File: src/rtl/uart_pkg.sv
// uart_pkg: shared definitions for the UART transmitter.
//   - state_t          : 2-bit FSM state encoding (IDLE, START, DATA, STOP)
//   - DEF_DATA_W       : default number of data bits per frame
//   - DEF_CLKS_PER_BIT : default clk cycles per serial bit
package uart_pkg;

   localparam int DEF_DATA_W       = 8;
   localparam int DEF_CLKS_PER_BIT = 4;

   typedef enum logic [1:0] {
      ST_IDLE  = 2'd0,
      ST_START = 2'd1,
      ST_DATA  = 2'd2,
      ST_STOP  = 2'd3
   } state_t;

endpackage

File: src/rtl/uart_tx_if.sv
// uart_tx_if: word-level handshake between a producer and the UART transmitter.
//   data_in : parallel word to transmit (master -> slave)
//   valid   : data_in holds a word to send (master -> slave)
//   ready   : transmitter can accept a word this cycle (slave -> master)
interface uart_tx_if
   import uart_pkg::*;
#(
   parameter int DATA_W = DEF_DATA_W
) ();

   logic [DATA_W-1:0] data_in;
   logic              valid;
   logic              ready;

   modport master (output data_in, output valid, input ready);
   modport slave  (input data_in, input valid, output ready);

endinterface

File: src/rtl/uart_tx_baud_gen.sv
// baud_gen: bit-period counter for the UART transmitter.
//   clk        : clock
//   rst_n      : asynchronous active-low reset
//   restart_i  : force the counter back to 0 (start of a new frame)
//   en_i       : count while a frame is in progress
//   bit_done_o : one-cycle pulse in the last cycle of each bit period
module baud_gen
   import uart_pkg::*;
#(
   parameter int CLKS_PER_BIT = DEF_CLKS_PER_BIT
) (
   input  logic clk,
   input  logic rst_n,
   input  logic restart_i,
   input  logic en_i,
   output logic bit_done_o
);

   localparam int                 CNT_W = $clog2(CLKS_PER_BIT + 1);
   localparam logic [CNT_W-1:0]   LAST  = CNT_W'(CLKS_PER_BIT - 1);

   logic [CNT_W-1:0] cnt_q;
   logic [CNT_W-1:0] cnt_d;

   always_comb begin
      cnt_d = cnt_q;
      if (restart_i) begin
         cnt_d = '0;
      end else if (en_i) begin
         cnt_d = (cnt_q == LAST) ? '0 : cnt_q + 1'b1;
      end
   end

   always_ff @(posedge clk or negedge rst_n) begin
      if (!rst_n) begin
         cnt_q <= '0;
      end else begin
         cnt_q <= cnt_d;
      end
   end

   // With CLKS_PER_BIT=1 the counter sits at 0 and this fires every enabled cycle.
   assign bit_done_o = en_i && (cnt_q == LAST);

endmodule

File: src/rtl/uart_tx.sv
// uart_tx: serial transmitter, frame = start(0), DATA_W bits LSB first, stop(1).
//   clk   : clock
//   rst_n : asynchronous active-low reset; aborts any frame in flight
//   bus   : slave side of uart_tx_if (data_in, valid in; ready out)
//   tx    : serial line, idle high, straight from a flop
//   busy  : frame in progress (always the inverse of ready)
module uart_tx
   import uart_pkg::*;
#(
   parameter int DATA_W       = DEF_DATA_W,
   parameter int CLKS_PER_BIT = DEF_CLKS_PER_BIT
) (
   input  logic      clk,
   input  logic      rst_n,
   uart_tx_if.slave  bus,
   output logic      tx,
   output logic      busy
);

   localparam int               IDX_W    = $clog2(DATA_W + 1);
   localparam logic [IDX_W-1:0] LAST_IDX = IDX_W'(DATA_W - 1);

   state_t            state_q;
   logic [DATA_W-1:0] shift_q;
   logic [IDX_W-1:0]  idx_q;
   logic              tx_q;
   logic              bit_done;
   logic              accept;

   assign bus.ready = (state_q == ST_IDLE);
   assign busy      = ~bus.ready;
   assign accept    = bus.valid && bus.ready;
   assign tx        = tx_q;

   // Restarting on accept aligns the first bit period to the accepting edge.
   baud_gen #(
      .CLKS_PER_BIT (CLKS_PER_BIT)
   ) u_baud_gen (
      .clk        (clk),
      .rst_n      (rst_n),
      .restart_i  (accept),
      .en_i       (busy),
      .bit_done_o (bit_done)
   );

   always_ff @(posedge clk or negedge rst_n) begin
      if (!rst_n) begin
         state_q <= ST_IDLE;
         shift_q <= '0;
         idx_q   <= '0;
         tx_q    <= 1'b1;
      end else begin
         case (state_q)
            ST_IDLE: begin
               if (accept) begin
                  // Start bit goes out on the accepting edge itself.
                  state_q <= ST_START;
                  shift_q <= bus.data_in;
                  idx_q   <= '0;
                  tx_q    <= 1'b0;
               end
            end
            ST_START: begin
               if (bit_done) begin
                  state_q <= ST_DATA;
                  tx_q    <= shift_q[0];
                  shift_q <= shift_q >> 1;
               end
            end
            ST_DATA: begin
               if (bit_done) begin
                  if (idx_q == LAST_IDX) begin
                     state_q <= ST_STOP;
                     tx_q    <= 1'b1;
                  end else begin
                     idx_q   <= idx_q + 1'b1;
                     tx_q    <= shift_q[0];
                     shift_q <= shift_q >> 1;
                  end
               end
            end
            ST_STOP: begin
               // Returning to IDLE guarantees at least one ready cycle between frames.
               if (bit_done) begin
                  state_q <= ST_IDLE;
               end
            end
            default: begin
               state_q <= ST_IDLE;
               tx_q    <= 1'b1;
            end
         endcase
      end
   end

endmodule

File: src/flat_wrapper.sv
// flat-port wrapper written by rule: the top's interface ports become plain ports
module uart_tx_flat import uart_pkg::*;
#(
   parameter int DATA_W       = DEF_DATA_W,
   parameter int CLKS_PER_BIT = DEF_CLKS_PER_BIT
)
  (clk, rst_n, tx, busy, bus_data_in, bus_valid, bus_ready);
  uart_tx_if #(.DATA_W(DATA_W)) bus_i ();
  input  logic clk;
  input  logic rst_n;
  output logic tx;
  output logic busy;
  input wire logic [$bits(bus_i.data_in)-1:0] bus_data_in;
  input wire logic [$bits(bus_i.valid)-1:0] bus_valid;
  output wire logic [$bits(bus_i.ready)-1:0] bus_ready;
  assign bus_i.data_in = bus_data_in;
  assign bus_i.valid = bus_valid;
  assign bus_ready = bus_i.ready;
  uart_tx #(.DATA_W(DATA_W), .CLKS_PER_BIT(CLKS_PER_BIT)) u_core (.clk(clk), .rst_n(rst_n), .bus(bus_i), .tx(tx), .busy(busy));
endmodule
File: config.mk
export PLATFORM = ihp-sg13g2
export DESIGN_NAME = uart_tx_flat
export DESIGN_NICKNAME = d
export VERILOG_FILES = /design/src/rtl/uart_pkg.sv /design/src/rtl/uart_tx_if.sv /design/src/rtl/uart_tx_baud_gen.sv /design/src/rtl/uart_tx.sv /design/src/flat_wrapper.sv
export SDC_FILE = /design/constraint.sdc
export NUM_CORES = 1
export LEC_CHECK = 0
export ABC_AREA = 1
export BUFFER_PORTS_ARGS = -buffer_cell sg13g2_buf_2
export CORE_AREA = 24 24 87 90
export DETAILED_ROUTE_END_ITERATION = 6
export DIE_AREA = 0 0 111 114
export PLACE_DENSITY_LB_ADDON = 0.3
export SETUP_SLACK_MARGIN = 0.05
export SLEW_MARGIN = 20
export SYNTH_ARGS = -nofsm -noshare
export SYNTH_HDL_FRONTEND = slang
export SYNTH_SLANG_ARGS = --single-unit
File: constraint.sdc
create_clock -name clk -period 2.6 [get_ports clk]
set_clock_uncertainty 0.1 [all_clocks]
set_input_delay 0.52 -clock clk [delete_from_list [all_inputs] [get_ports clk]]
set_output_delay 0.52 -clock clk [all_outputs]
set_load 0.1 [all_outputs]
==> results of run 1 <==
==> metrics by stage <==
step	hold slack (ps)	worst slack, ps	cells	instance area (um^2)	utilization, %
after floorplan	162	853	128	1770	-
after global placement	176	1270	143	1890	49.6
after detailed placement	182	1230	143	1890	49.6
after CTS	198	1100	150	1940	51.1
after global routing	217	1020	150	1940	51.1
final	190	1120	150	1940	51.1
==> cell usage in the layout, fill, tap and decap left out <==
cell type,instances
nand2_2,4
nand2_1,57
nor2_2,1
nand3_1,15
buf_2,18
inv_4,1
nor2b_1,2
xor2_1,1
inv_1,8
inv_2,1
dfrbpq_1,18
buf_1,5
o21ai_1,2
nor2_1,8
xnor2_1,1
nor3_1,3
a21oi_1,5
==> metal layers <==
layer | part of all wire, % | global-route usage [%]
Metal4 | 1.5 | 0
Metal3 | 46 | 5.83
Metal5 | 0 | 0
Metal2 | 52 | 7.98
==> cell usage after synthesis <==
| cell type | number |
|---|---|
| nand3_1 | 15 |
| inv_1 | 6 |
| buf_1 | 1 |
| nand2_2 | 4 |
| nor2b_1 | 2 |
| dfrbpq_1 | 18 |
| nor2_1 | 8 |
| xnor2_1 | 1 |
| xor2_1 | 1 |
| nor3_1 | 3 |
| a21oi_1 | 5 |
| buf_4 | 2 |
| inv_4 | 1 |
| nor2_2 | 1 |
| o21ai_1 | 2 |
| inv_2 | 1 |
| nand2_1 | 57 |
==> registers in the layout, summed over array words and instances, names as in the netlist <==
name                     flops
u_core.idx_q                 4
u_core.shift_q               8
u_core.state_q               2
u_core.tx                    1
u_core.u_baud_gen.cnt_q      3
==> cells by family (layout without fill, tap and decap cells) <==
| kind of cell | count (synthesis) | in the layout | share of synthesized area [%] |
|---|---|---|---|
| flip-flops | 18 | 18 | 49.8 |
| AO/OA/AOI/OAI | 7 | 7 | 3.59 |
| buffers and inverters | 11 | 33 | 4.92 |
| AND/OR/NAND/NOR | 90 | 90 | 40.0 |
| XOR/XNOR | 2 | 2 | 1.64 |
==> worst max-delay path: cells and delay by family (launching register included) <==
family | cells | cell delay (ps)
and+or+nand+nor | 1 | 130
buffers and inverters | 2 | 310
DFF | 1 | 240
==> cell type report <==
class | count | area (um^2)
clock inverter | 2 | 10.9
multi-input combinational | 99 | 800
inverter | 8 | 50.8
fill | 233 | 1860
clock buffer | 5 | 45.4
timing repair buffer | 18 | 154
sequential | 18 | 882
==> path summary, 6_finish.rpt <==
path                                                    start                                     end  slack, ps  depth (start not counted)
worst max-delay path            u_core.state_q[0]$_DFFE_PN0P_                                    busy       1120                          3
worst min-delay path              u_core.idx_q[3]$_DFFE_PN0P_             u_core.idx_q[3]$_DFFE_PN0P_        190                          2
worst max register to register  u_core.state_q[1]$_DFFE_PN0P_           u_core.shift_q[3]$_DFFE_PN0P_       1230                          7
worst min register to register    u_core.idx_q[3]$_DFFE_PN0P_             u_core.idx_q[3]$_DFFE_PN0P_        190                          2
max in group asynchronous                               rst_n  u_core.u_baud_gen.cnt_q[0]$_DFFE_PN0P_       1660                          2
min in group asynchronous                               rst_n           u_core.shift_q[7]$_DFFE_PN0P_        450                          1
==> power groups by stage <==
stage	Combinational [mW]	Clock, mW	Sequential, mW
final	0.00966	0.0997	0.362
after global routing	0.0104	0.116	0.360
after CTS	0.00975	0.103	0.361
after detailed placement	0.00971	0	0.367
after global placement	0.00942	0	0.367
after floorplan	0.000462	0	0.368
==> results.sh, run 1 <==
export IMPL_cp_arrival_ps=860
export IMPL_start_util_pct=46.5
export IMPL_drv_fanout=0
export IMPL_power_mw=0.471
export IMPL_critPathKind="flop to primary output"
export IMPL_critPathLaunchType="flop"
export IMPL_rows=16
export IMPL_htree_levels=2
export IMPL_cts_resized=0
export IMPL_grt_pass1_wl_mm=4.62
export IMPL_post_cts_setup_buffers=0
export IMPL_drtPass1Iterations=4
export IMPL_intPower_mw=0.407
export IMPL_synth_area_um2=1770
export IMPL_wl_metal2_mm=1.49
export IMPL_post_route_drc_count=0
export IMPL_portBuffers=13
export IMPL_viasPerCell=5.53
export IMPL_vias=829
export IMPL_rsz0062_at_grt="no"
export IMPL_synth_area_leaders="dfrbpq_1, nand2_1, nand3_1, nor2_1, a21oi_1"
export IMPL_maxSlewHeadroom_pct=88.7
export IMPL_yosysWarningCount=1
export IMPL_hold_class="flop to flop"
export IMPL_ys_seq_area_share_pct=49.8
export IMPL_core_area_um2=3800
export IMPL_p_seq_share_pct=76.8
export IMPL_antennaDiodeCount=0
export IMPL_p_leak_nw=122
export IMPL_antenna_found_initial=0
export IMPL_required_ps=1980
export IMPL_yosysTopAreaCell="dfrbpq_1"
export IMPL_die_w_um=111
export IMPL_drtIter0Drc=39
export IMPL_max_stage_delay_ps=240
export IMPL_hpwl_mm=2.25
export IMPL_fmax_ghz=0.676
export IMPL_ant_nets=0
export IMPL_clock_sinks=18
export IMPL_switchingPower_mw=0.0641
export IMPL_ys_ff_latch=18
export IMPL_die_h_um=114
export IMPL_cts_hold_buf=0
export IMPL_ys_types=17
export IMPL_dieArea_um2=12700
export IMPL_fin_crit_ps=1480
export IMPL_wl_metal4_um=43
export IMPL_cts_buffers=5
export IMPL_ir_drop_v=0.00161
export IMPL_hold_viol_final=0
export IMPL_insertion_delay_ps=180
export IMPL_grt_max_degree=9
export IMPL_clkPwrFrac_pct=21.2
export IMPL_cap_violations=0
export IMPL_ios=14
export IMPL_status="finished clean"
export IMPL_grt_total_usage_pct=3.39
export IMPL_maxSlewViolCount=0
export IMPL_syn_to_final_growth_pct=9.85
export IMPL_syn_inst=128
export IMPL_cp_max_fo=5
export IMPL_routabilityCongestion=0.477
export IMPL_routed_wl_mm=2.84
export IMPL_synthesis_nets=139
export IMPL_pwr_share_comb_pct=2.1
export IMPL_cts_root_buf="buf_2"
export IMPL_worstMarginPinSlew_ps=283
export IMPL_drive_gt1_share_pct=16.7
export IMPL_critPathCaptureType="primary output"
export IMPL_dr_wl_metal3_mm=1.31
export IMPL_setup_violations=0
export IMPL_taps=0
export IMPL_period_share_pct=56.9
export IMPL_crit_chain="nor2_2 -> inv_1 -> buf_2"
export IMPL_finalSetupTns_ps=0
export IMPL_synth_avg_cell_area_um2=13.8
export IMPL_grt_pass1_vias=839
export IMPL_clk_path_buf_depth=2
export IMPL_synth_top_area_share_pct=49.8
export IMPL_avgRoutedWirePerCell_um=19.0
export IMPL_swShare_pct=13.6
export IMPL_fin_nets=161
export IMPL_power_density_nw_per_um2=242
export IMPL_grt_overflow=0
export IMPL_cpMaxStageDelayCell="dfrbpq_1"
export IMPL_clk_pin_slew_ps=60
export IMPL_cts_tree="done"
(Power assumes the default switching activity.)
==> run 2, diff against run 1 <==
ABC_AREA = 0   (was 1)
clock period = 1.4 ns   (was 2.6 ns; I/O delays follow)
==> results.sh, run 2 <==
export IMPL_ys_types=24
export IMPL_routabilityCongestion=0.479
export IMPL_post_cts_setup_buffers=0
export IMPL_final_cell_mix="buf_2, dfrbpq_1, mux2_1, a21oi_1"
export IMPL_drtIter0Drc=54
export IMPL_clk_path_buf_depth=2
export IMPL_drv_fanout=0
export IMPL_rows=16
export IMPL_fmax_ghz=0.808
export IMPL_grt_pass1_wl_mm=4.59
export IMPL_n_fill_cell=227
export IMPL_grtUsagemetal4_pct=0
export IMPL_synth_area_um2=1690
export IMPL_ys_flop_type="dfrbpq_1"
export IMPL_maxSlewViolCount=0
export IMPL_synthXorXnorAreaFrac_pct=0.857
export IMPL_largest_register_ffs=8
export IMPL_max_stage_delay_ps=250
export IMPL_wl_metal4_um=13
export IMPL_largest_registers="u_core.shift_q (8), u_core.idx_q (4), u_core.u_baud_gen.cnt_q (3)"
export IMPL_wl_metal2_mm=1.47
export IMPL_synth_top_area_share_pct=52.1
export IMPL_ys_ff_latch=18
export IMPL_hold_class="primary input to asynchronous set/reset pin"
export IMPL_rsz0062_at_grt="no"
export IMPL_maxSlewHeadroom_pct=90.7
export IMPL_fin_nets=125
export IMPL_critPathLaunchType="flop"
export IMPL_routed_wl_mm=2.74
export IMPL_synth_comb_area_leader="multiplexers"
export IMPL_drive_gt1_share_pct=19.3
export IMPL_syn_to_final_growth_pct=11.1
export IMPL_post_route_drc_count=0
export IMPL_setup_violations=0
export IMPL_avgRoutedWirePerCell_um=24.0
export IMPL_cap_violations=0
export IMPL_clk_pin_slew_ps=60
export IMPL_utilization_pct=49.5
export IMPL_viasPerCell=5.98
export IMPL_hpwl_mm=2.16
export IMPL_portBuffers=13
export IMPL_status="finished clean"
export IMPL_grt_max_degree=9
export IMPL_top_register="u_core.shift_q"
export IMPL_critPathCaptureType="primary output"
export IMPL_startpoint="u_core.state_q[1]$_DFFE_PN0P_"
export IMPL_htree_levels=2
export IMPL_dr_wl_metal3_mm=1.26
export IMPL_crit_chain="or2_1 -> buf_2"
export IMPL_worstMarginPinSlew_ps=234
export IMPL_drtPass1Iterations=4
export IMPL_use_metal3_pct=5.29
export IMPL_hold_viol_final=0
export IMPL_start_util_pct=44.5
export IMPL_cts_resized=0
export IMPL_gr_max_usage_layer="Metal2"
export IMPL_critPathKind="flop to primary output"
export IMPL_die_h_um=114
export IMPL_cts_buffers=5
export IMPL_cts_hold_buf=0
export IMPL_yosysTopAreaCell="dfrbpq_1"
export IMPL_grt_pass1_vias=754
export IMPL_power_density_nw_per_um2=467
export IMPL_grt_use_metal2_pct=8.64
export IMPL_dieArea_um2=12700
export IMPL_p_leak_nw=129
export IMPL_cp_max_fo=6
export IMPL_rr_startpoint="u_core.state_q[1]$_DFFE_PN0P_"
export IMPL_synthesis_nets=103
export IMPL_cpMaxStageDelayCell="buf_2"
export IMPL_pre_cts_ws_ps=204
export IMPL_setup_ws_ps=163
export IMPL_finalSetupTns_ps=0
export IMPL_layout_commonest_cell="buf_2"
export IMPL_ir_drop_v=0.00233
export IMPL_core_area_um2=3800
export IMPL_grt_total_usage_pct=3.37
export IMPL_vias=682
export IMPL_syn_inst=92
export IMPL_yosys_area_share_simple_pct=13.9
export IMPL_yosysWarningCount=1
export IMPL_antennaDiodeCount=0
export IMPL_dpl_cell_area_um2=1830
export IMPL_cts_tree="done"
export IMPL_synth_area_leaders="dfrbpq_1, mux2_1, a21oi_1, o21ai_1, inv_1"
export IMPL_clock_sinks=18
export IMPL_cp_arrival_ps=860
export IMPL_die_w_um=111
export IMPL_synth_most_common_cell="dfrbpq_1"
export IMPL_ios=14
export IMPL_fin_crit_ps=1240
export IMPL_taps=0
export IMPL_synth_compound_area_share_pct=13.0
export IMPL_postLayoutCellArea_um2=1880
export IMPL_ant_nets=0
export IMPL_insertion_delay_ps=190
export IMPL_ys_seq_area_share_pct=52.1
export IMPL_antenna_found_initial=0
export IMPL_required_ps=1020
export IMPL_grt_overflow=0
export IMPL_synth_avg_cell_area_um2=18.4
export IMPL_synthMuxAreaShare_pct=16.1
export IMPL_yosys_top_cells_count="dfrbpq_1, mux2_1, a21oi_1"
export IMPL_period_share_pct=88.4
export IMPL_cts_root_buf="buf_2"
run 2: cell count changes in the layout (fill, tap and decap cells not counted), moves of 5 or more:
| cell | previous run | this run |
|---|---|---|
| mux2_1 | 0 | 15 |
| o21ai_1 | 2 | 7 |
| nand3_1 | 15 | 1 |
| a21oi_1 | 5 | 12 |
| nand2_1 | 57 | 3 |
run 2: logic make-up (layout without fill, tap and decap cells):
kind of cell    after synthesis  count (layout)
simple gates                 25              25
compound gates               23              23
flops                        18              18
mux                          15              15
buf+inv                      10              32
xor+xnor                      1               1
run 2: final timing paths:
check                      slack, ps                             to  cells after the start
max in group asynchronous        720  u_core.shift_q[1]$_DFFE_PN0P_                      2
min                              170    u_core.idx_q[2]$_DFFE_PN0P_                      1
max                              160                           busy                      2
max reg2reg                      200  u_core.shift_q[0]$_DFFE_PN0P_                      4
min reg2reg                      190    u_core.idx_q[2]$_DFFE_PN0P_                      2
min in group clk                 190    u_core.idx_q[2]$_DFFE_PN0P_                      2
run 2: cell type report:
type                    count  area, um^2  share of cell area, %
flip-flops and latches     18         882                   46.9
multi-input cells          64         742                   39.4
repair buffers             18         156                   8.29
clock buffers               5        45.4                   2.41
inverters                   7        45.4                   2.41
clock inverters             2        10.9                  0.579
run 2: worst max-delay path: cells and delay by family (launching register included):
family                 cells  cell delay [ps]
flip-flops                 1              240
buffers and inverters      1              250
AND/OR/NAND/NOR            1              170
run 2: routing by layer:
| metal | part of all wire (%) | vias to the layer above |
|---|---|---|
| Metal5 | 0 | - |
| Metal4 | 0.48 | 0 |
| Metal3 | 46 | 3 |
| Metal2 | 54 | 301 |
| Metal1 | - | 378 |
run 2: where the power goes:
part	switching, mW	internal, mW
clock network	0.114	0.0752
registers	0	0.670
logic	0.0106	0.00820
total	0.125	0.753
run 2: stage by stage:
stage | instances | power [mW] | hold slack (ps)
finish | 114 | 0.878 | 174
global route | 114 | 0.905 | 155
CTS | 114 | 0.883 | 171
detailed placement | 107 | 0.699 | 180
global placement | 107 | 0.698 | 177
floorplan | 92 | 0.681 | 161
==> run 3, diff against run 2 <==
BUFFER_PORTS_ARGS = not set   (was -buffer_cell sg13g2_buf_2)
DONT_BUFFER_PORTS = 1   (was not set)
REMOVE_ABC_BUFFERS = 1   (was not set)
==> results.sh, run 3 (same netlist as run 2, synthesis figures left out) <==
export IMPL_whs_ps=85.9
export IMPL_hold_viol_final=0
export IMPL_finalSetupTns_ps=0
export IMPL_setup_violations=0
export IMPL_post_cts_setup_buffers=0
export IMPL_start_util_pct=44.5
export IMPL_layout_commonest_cell="dfrbpq_1"
export IMPL_final_seq_area_um2=882
export IMPL_grt_total_usage_pct=3.38
export IMPL_core_area_um2=3800
export IMPL_cts_buffers=5
export IMPL_insertion_delay_ps=190
export IMPL_grt_pass1_wl_mm=4.49
export IMPL_ios=14
export IMPL_power_mw=0.856
export IMPL_vias=672
export IMPL_critPathLaunchType="flop"
export IMPL_grt_overflow=0
export IMPL_period_share_pct=88.2
export IMPL_clk_path_buf_depth=2
export IMPL_clk_pin_slew_ps=50
export IMPL_critPathCaptureType="flop"
export IMPL_wl_metal2_mm=1.40
export IMPL_p_leak_nw=134
export IMPL_htree_levels=2
export IMPL_critPathKind="flop to flop"
export IMPL_drtIter0Drc=30
export IMPL_dieArea_um2=12700
export IMPL_power_density_nw_per_um2=482
export IMPL_cp_top_family="simple AND/OR/NAND/NOR gates"
export IMPL_hpwl_mm=2.01
export IMPL_fin_crit_ps=1230
export IMPL_ir_drop_v=0.00227
export IMPL_cp_max_fo=8
export IMPL_rows=16
export IMPL_startpoint="u_core.state_q[1]$_DFFE_PN0P_"
export IMPL_routed_wl_mm=2.59
export IMPL_maxSlewViolCount=0
export IMPL_critPathBufInv=1
export IMPL_clock_sinks=18
export IMPL_largest_registers="u_core.shift_q (8), u_core.idx_q (4), u_core.u_baud_gen.cnt_q (3)"
export IMPL_fmax_ghz=0.810
export IMPL_ant_nets=0
export IMPL_multi_input_area_um2=742
export IMPL_final_cell_mix="dfrbpq_1, mux2_1, a21oi_1, inv_1"
export IMPL_wl_metal4_um=12
export IMPL_worstMarginPinSlew_ps=413
export IMPL_rsz0062_at_grt="no"
export IMPL_fin_nets=113
export IMPL_post_route_drc_count=0
export IMPL_cpMaxStageDelayCell="dfrbpq_1"
export IMPL_syn_to_final_growth_pct=4.82
export IMPL_cts_hold_buf=0
export IMPL_antennaDiodeCount=0
export IMPL_taps=0
export IMPL_drtPass1Iterations=4
export IMPL_avgRoutedWirePerCell_um=25.4
export IMPL_status="finished clean"
export IMPL_n_fill_cell=232
export IMPL_drv_fanout=0
export IMPL_crit_chain="nor2b_2 -> nor2b_1 -> a22oi_1 -> buf_2 -> mux2_1"
export IMPL_cap_violations=0
export IMPL_cp_arrival_ps=1210
export IMPL_required_ps=1380
export IMPL_largest_register_ffs=8
export IMPL_setup_ws_ps=166
export IMPL_portBuffers=0
export IMPL_grt_max_degree=19
export IMPL_pre_cts_ws_ps=180
export IMPL_dr_wl_metal3_mm=1.18
export IMPL_grt_pass1_vias=749
export IMPL_rr_startpoint="u_core.state_q[1]$_DFFE_PN0P_"
export IMPL_cts_root_buf="buf_2"
export IMPL_cts_tree="done"
export IMPL_cts_resized=0
export IMPL_max_stage_delay_ps=240
export IMPL_drive_gt1_share_pct=9.80
export IMPL_top_register="u_core.shift_q"
export IMPL_viasPerCell=6.59
export IMPL_hold_class="primary input to asynchronous set/reset pin"
export IMPL_antenna_found_initial=0
export IMPL_maxSlewHeadroom_pct=83.5
export IMPL_die_h_um=114
export IMPL_die_w_um=111
export IMPL_routabilityCongestion=0.478
-- run 3: cell count changes in the layout (fill, tap and decap cells not counted) --
| cell | previous run | this run |
|---|---|---|
| buf_2 | 19 | 7 |
| buf_1 | 4 | 3 |
| buf_4 | 0 | 1 |
| inv_1 | 7 | 8 |
| inv_4 | 1 | 0 |
-- run 3: power by group --
part | switching (mW) | internal (mW)
clock network | 0.108 | 0.0750
logic | 0.00117 | 0.000775
registers | 0 | 0.671
total | 0.109 | 0.747
-- run 3: per-layer routing --
metal | share of wire, % | up-vias | GRT usage (%)
Metal1 | - | 353 | -
Metal2 | 54 | 317 | 8.79
Metal3 | 46 | 2 | 5.20
Metal4 | 0.46 | 0 | 0
Metal5 | 0 | - | 0
-- run 3: worst reg2reg max path, stage by stage, from the launching register on --
cell and delay (ps):
dfrbpq_1 240, nor2b_2 200, nor2b_1 180, a22oi_1 90, buf_2 150, mux2_1 160
-- run 3: final timing paths --
check	endpoint	slack [ps]	cells after the start
setup reg to reg	u_core.shift_q[1]$_DFFE_PN0P_	170	5
min in group clk	u_core.u_baud_gen.cnt_q[2]$_DFFE_PN0P_	140	3
max in group asynchronous	u_core.idx_q[2]$_DFFE_PN0P_	1090	0
setup / recovery	u_core.shift_q[1]$_DFFE_PN0P_	170	5
hold reg to reg	u_core.u_baud_gen.cnt_q[2]$_DFFE_PN0P_	200	1
hold / removal	u_core.idx_q[1]$_DFFE_PN0P_	90	0
-- run 3: area by class of cell --
| class | count | area share [%] |
|---|---|---|
| Clock buffer | 5 | 2.56 |
| Inverter | 7 | 2.25 |
| Multi-Input combinational cell | 64 | 41.8 |
| Sequential cell | 18 | 49.7 |
| Clock inverter | 2 | 0.613 |
| Timing Repair Buffer | 6 | 3.07 |
-- run 3: per-stage QoR --
step	util [%]	instance area, um^2	cells
after floorplan	-	1660	89
after detailed placement	45.0	1710	94
after CTS	46.5	1770	101
after global placement	45.0	1710	94
after global routing	46.7	1770	102
final	46.7	1770	102
